### src/rtl/hood_key_power_ctrl.sv
// Range-hood front end: button sync/debounce, key pulses, power on/off FSM
// with long-press power-off, and the 1 Hz timebase for the mode FSM.
module hood_key_power_ctrl #(
  parameter int DEBOUNCE_CYC = 2000000,
  parameter int TICK_CYC     = 100000000,
  parameter int LONG_PRESS_S = 3
) (
  input  logic       clk,
  input  logic       rst,
  input  logic       power_btn_raw,
  input  logic       menu_btn_raw,
  input  logic       level1_btn_raw,
  input  logic       level2_btn_raw,
  input  logic       level3_btn_raw,
  output logic       is_on,
  output logic       menu_key,
  output logic       level1_key,
  output logic       level2_key,
  output logic       level3_key,
  output logic       slow_clk,
  output logic       sec_tick,
  output logic [2:0] hold_sec
);

  localparam int DB_W = (DEBOUNCE_CYC > 1) ? $clog2(DEBOUNCE_CYC + 1) : 1;
  localparam int TK_W = $clog2(TICK_CYC + 1);
  localparam logic [DB_W-1:0] DB_MAX  = DB_W'(DEBOUNCE_CYC - 1);
  localparam logic [TK_W-1:0] TK_MAX  = TK_W'(TICK_CYC - 1);
  localparam logic [TK_W-1:0] TK_HALF = TK_W'(TICK_CYC / 2);
  localparam logic [2:0]      LP_SEC  = 3'(LONG_PRESS_S);

  typedef enum logic [2:0] {
    S_OFF,
    S_ON_WAIT_REL,
    S_ON,
    S_OFF_HOLD,
    S_OFF_WAIT_REL
  } state_t;

  state_t state, state_n;

  logic [4:0]      raw;
  logic [4:0]      sync_p0, sync_p1;
  logic [4:0]      db_lvl, db_lvl_d;
  logic [DB_W-1:0] db_cnt [5];
  logic [4:0]      edge_c;
  logic            pw, pe, keys_on;
  logic [TK_W-1:0] tb_cnt, tb_cnt_n;
  logic [TK_W-1:0] hold_cnt, hold_cnt_n;
  logic [2:0]      hold_sec_n;
  logic            sec_done;

  // Saturating seconds counter; the FSM leaves OFF_HOLD at LP_SEC anyway.
  function automatic logic [2:0] sec_inc(input logic [2:0] s);
    return (s >= LP_SEC) ? LP_SEC : s + 3'd1;
  endfunction

  // Bit order: 0 power, 1 menu, 2 level1, 3 level2, 4 level3.
  assign raw = {level3_btn_raw, level2_btn_raw, level1_btn_raw, menu_btn_raw, power_btn_raw};

  // Stage p0/p1: two-flop synchroniser, then per-button debounce
  always_ff @(posedge clk or negedge rst) begin
    if (!rst) begin
      sync_p0  <= '0;
      sync_p1  <= '0;
      db_lvl   <= '0;
      db_lvl_d <= '0;
      for (int i = 0; i < 5; i++) db_cnt[i] <= '0;
    end else begin
      sync_p0  <= raw;
      sync_p1  <= sync_p0;
      db_lvl_d <= db_lvl;
      for (int i = 0; i < 5; i++) begin
        if (sync_p1[i] == db_lvl[i]) begin
          db_cnt[i] <= '0;
        end else if (db_cnt[i] == DB_MAX) begin
          db_lvl[i] <= ~db_lvl[i];
          db_cnt[i] <= '0;
        end else begin
          db_cnt[i] <= db_cnt[i] + 1'b1;
        end
      end
    end
  end

  assign edge_c = db_lvl & ~db_lvl_d;
  assign pw     = db_lvl[0];
  assign pe     = edge_c[0];

  assign tb_cnt_n = (tb_cnt == TK_MAX) ? '0 : tb_cnt + 1'b1;
  assign sec_done = (hold_cnt == TK_MAX);

  always_comb begin
    state_n    = state;
    hold_cnt_n = hold_cnt;
    hold_sec_n = '0;
    case (state)
      S_OFF:         if (pe) state_n = S_ON_WAIT_REL;
      S_ON_WAIT_REL: if (!pw) state_n = S_ON;
      S_ON: begin
        if (pe) begin
          state_n    = S_OFF_HOLD;
          hold_cnt_n = '0;
        end
      end
      S_OFF_HOLD: begin
        hold_sec_n = hold_sec;
        if (sec_done) begin
          hold_cnt_n = '0;
          hold_sec_n = sec_inc(hold_sec);
        end else begin
          hold_cnt_n = hold_cnt + 1'b1;
        end
        // Completing the final second beats a release in the same cycle.
        if (hold_sec_n == LP_SEC) begin
          state_n = S_OFF_WAIT_REL;
        end else if (!pw) begin
          state_n    = S_ON;
          hold_sec_n = '0;
          hold_cnt_n = '0;
        end
      end
      S_OFF_WAIT_REL: if (!pw) state_n = S_OFF;
      default:        state_n = S_OFF;
    endcase
  end

  assign keys_on = (state_n == S_ON) || (state_n == S_OFF_HOLD);

  // Stage p2: registered FSM state, outputs and timebase
  always_ff @(posedge clk or negedge rst) begin
    if (!rst) begin
      state      <= S_OFF;
      hold_cnt   <= '0;
      hold_sec   <= '0;
      tb_cnt     <= '0;
      is_on      <= 1'b0;
      menu_key   <= 1'b0;
      level1_key <= 1'b0;
      level2_key <= 1'b0;
      level3_key <= 1'b0;
      slow_clk   <= 1'b0;
      sec_tick   <= 1'b0;
    end else begin
      state      <= state_n;
      hold_cnt   <= hold_cnt_n;
      hold_sec   <= hold_sec_n;
      tb_cnt     <= tb_cnt_n;
      is_on      <= (state_n == S_ON_WAIT_REL) || (state_n == S_ON) || (state_n == S_OFF_HOLD);
      menu_key   <= keys_on & edge_c[1];
      level1_key <= keys_on & edge_c[2] & ~edge_c[1];
      level2_key <= keys_on & edge_c[3] & ~edge_c[2] & ~edge_c[1];
      level3_key <= keys_on & edge_c[4] & ~edge_c[3] & ~edge_c[2] & ~edge_c[1];
      slow_clk   <= (tb_cnt_n >= TK_HALF);
      sec_tick   <= (tb_cnt == TK_MAX);
    end
  end

endmodule

### config.mk
export PLATFORM = ihp-sg13g2
export DESIGN_NAME = hood_key_power_ctrl
export DESIGN_NICKNAME = d
export VERILOG_FILES = /design/src/rtl/hood_key_power_ctrl.sv
export SDC_FILE = /design/constraint.sdc
export NUM_CORES = 1
export LEC_CHECK = 0
export BUFFER_PORTS_ARGS = -buffer_cell sg13g2_buf_2
export CORE_ASPECT_RATIO = 0.6
export CORE_MARGIN = 20
export CORE_UTILIZATION = 66
export CTS_CLUSTER_SIZE = 5
export DETAILED_ROUTE_END_ITERATION = 10
export GPL_ROUTABILITY_DRIVEN = 0
export GPL_TIMING_DRIVEN = 0
export PLACE_DENSITY = 0.88
export SYNTH_ARGS = -nofsm -noshare
export SYNTH_HDL_FRONTEND = slang
export SYNTH_SLANG_ARGS = --single-unit
export TNS_END_PERCENT = 50
### constraint.sdc
create_clock -name clk -period 2.4 [get_ports clk]
set_clock_uncertainty 0.1 [all_clocks]
set_input_delay 0.24 -clock clk [delete_from_list [all_inputs] [get_ports clk]]
set_output_delay 0.24 -clock clk [all_outputs]
set_load 0.01 [all_outputs]
==> metrics.yaml <==
clock_network:
  cts_tree: "done"
  clockBufferDepth: 3
  clkSlewWorstSetupHoldPaths_ns: 0.03
  cts_buffers: 49
  clockRootBuffer: "buf_8"
  clock_latency_ns: 0.37
  cts_sinks: 192
  cts_resized: 0
  htreeDepth: 5
worst_setup_path:
  cp_num_cells: 10
  path_buf_inv: 3
  reg2reg_to: "db_cnt[39]"
  path_cells: "and4_1 -> buf_2 -> nand4_1 -> nor3_2 -> buf_8 -> buf_1 -> nand4_1 -> nor2_1 -> xnor2_1 -> nor2_1"
  crit_path_end_kind: "flop"
  r2r-start: "db_cnt[21]"
  slowest_delay_ns: 0.33
  worstPathRequired_ns: 2.54
  crit_start: "db_cnt[21]"
  reg2reg_slack_ns: 0.27
  startpoint_type: "flop"
  crit_arrival_ns: 2.27
  crit_path_end: "db_cnt[39]"
  critPathSlowestCell: "nand4_1"
  reg2regPathDepth: 10
  crit_family: "simple AND/OR/NAND/NOR gates"
  critPathKind: "flop to flop"
  cp_max_fo: 8
synth:
  synth_cell_types: 32
  synth_area_um2: 16700
  synth.top_cell.area_share_pct: 56.3
  ys.flop_type: "dfrbpq_1"
  syn_inst: 927
  synth_area_leaders: "dfrbpq_1 56%, xnor2_1 7.1%, nor2_1 6.8%"
  syn_nets: 934
  synth_top_cell_by_area: "dfrbpq_1"
  yosysSeqAreaShare_pct: 56.3
  synthTopCellsByCount: "192 x dfrbpq_1, 157 x nor2_1, 82 x xnor2_1, 59 x nand2_1, 51 x nand3_1"
  synth_most_common_cell: "dfrbpq_1"
  avgSynthCellArea_um2: 18.0
  synth_warnings: 1
  ys_ff_latch: 192
routing:
  routed_wl_um: 27500
  wire_per_inst_um: 26.2
  detail-route-antenna-nets: 0
  dr.pass1.iters: 5
  drtIter0Drc: 354
  vias: 6891
  via_per_inst: 6.58
  drc: 0
global_routing:
  first_global_vias: 7060
  grt_util_all_layers_pct: 9.31
  grtUsagemetal4_pct: 0.101
  gr-total-overflow: 0
  grt_pass1_wl_um: 45200
  antenna_found_initial: 0
  grt.busiest_layer: "Metal2"
  use_metal3_pct: 14.6
  grt_use_metal2_pct: 23.6
  grt_max_degree: 17
power_and_ir_drop:
  p_total_w: 0.00740
  internal-power_w: 0.00636
  p_seq_share_pct: 59.0
  p_per_area_nw_per_um2: 393
  swShare_pct: 14.1
  leakage_nw: 466
  switching_power_w: 0.00104
  peakVddDrop_mv: 5.83
  power.share.clock_pct: 39.5
  combPwrFrac_pct: 1.4
floorplanning:
  core_area_um2: 24000
  rows: 31
  die_area_um2: 40100
  tap_cells: 0
  start_util_pct: 69.6
  ioPinCount: 17
  die_x_um: 245
  die_h_um: 163
run:
  cap_viol_max_count: 0
cells_and_area:
  layout-drive-gt1-share_pct: 8.87
  fin_nets: 1057
  fin_area_um2: 18800
  antenna_cells: 0
  stdcell_count: 1048
  area_growth_pct: 12.6
sta:
  tns_ns: 0
  drv_fanout: 1
  tightest_slew_ns: 0.347
  whs_ns: 0.0917
  slew_headroom_pct: 86.2
  period_share_pct: 88.7
  finalHoldViolations: 0
  rsz0062_at_grt: "false"
  max_freq_ghz: 0.470
  finalCriticalPeriod_ns: 2.13
  drv_slew: 0
  setup_violations: 0
placement:
  portBuffers: 16
  placedCellCount: 994
  hpwl_um: 18400
  post_dp_cell_area_um2: 17200
status:
  violations: "fanout limit"
  status: "complete, but fails checks"
worst_hold_path:
  hp-class: "flop to flop"
[routing by layer]
layer	wire, um	vias up
Metal2	14400	3223
Metal1	-	3474
Metal4	902	6
Metal5	74	-
Metal3	12100	188
[logic make-up after synthesis]
family                    count (synthesis)  synth area share, %
muxes                                     8                0.868
buffers and inverters                    97                 4.40
AOI/OAI and AO/OA                        68                 3.96
xor gates and xnor gates                132                 11.5
DFF                                     192                 56.3
and+or+nand+nor                         430                 23.1
[registers in the layout, indices dropped and copies added, names as in the netlist]
signal	count
db_cnt	105
db_lvl	5
db_lvl_d	5
hold_cnt	27
hold_sec	3
is_on	1
level1_key	1
level2_key	1
level3_key	1
menu_key	1
sec_tick	1
slow_clk	1
state	3
sync_p0	5
sync_p1	5
tb_cnt	27
[stage by stage]
stage | utilization (%) | setup slack (ns)
3_3_place_gp | 70.2 | -0.444
4_1_cts | 78.4 | 0.302
2_1_floorplan | - | 0.810
6_report | 78.4 | 0.271
5_1_grt | 78.4 | 0.178
3_5_place_dp | 71.8 | 0.347
[how the worst min path moves through the flow]
| stage | start | endpoint | slack, ns | depth (start not counted) |
|---|---|---|---|---|
| 2_1_floorplan | sync_p0[0] | sync_p1[0] | 0.08 | 0 |
| 3_3_place_gp | sync_p0[3] | sync_p1[3] | 0.09 | 0 |
| 3_5_place_dp | sync_p0[3] | sync_p1[3] | 0.09 | 0 |
| 4_1_cts | sync_p0[3] | sync_p1[3] | 0.1 | 0 |
| 5_1_grt | sync_p0[3] | sync_p1[3] | 0.1 | 0 |
| 6_report | sync_p0[3] | sync_p1[3] | 0.09 | 0 |
[timing repair]
action,CTS,global route
hold buffers,5,0
endpoints found under the hold margin,5,0
setup buffers,0,0
[layout make-up]
type,instances,area (um^2)
plain buffers,56,512
inverters,41,223
fillers,848,5200
multi-input cells,638,6580
flip-flops and latches,192,9410
clock buffers,49,1500
repair buffers,72,597
[power groups by stage]
stage / clock, W / sequential (W) / combinational, W
after floorplan: 0 / 0.00440 / 0.0000310
after global placement: 0 / 0.00442 / 0.0000791
after detailed placement: 0 / 0.00440 / 0.0000998
after CTS: 0.00294 / 0.00437 / 0.000107
after global routing: 0.00308 / 0.00437 / 0.000118
final: 0.00292 / 0.00437 / 0.000107
[cell usage in the layout (no fill, tap or decap), types with 8 or more instances in the layout]
master	instances
buf_2	27
buf_8	36
xnor2_1	82
xor2_1	50
and4_1	22
nand3_1	51
o21ai_1	40
nor2b_1	11
nand4_1	27
buf_1	88
buf_16	16
a21oi_1	16
nor3_1	17
mux2_1	8
dfrbpq_1	192
inv_1	41
nand2b_1	16
nor2_1	157
and2_1	16
nand2_1	59
nor4_1	23
a21o_1	9
(Power assumes the default switching activity.)
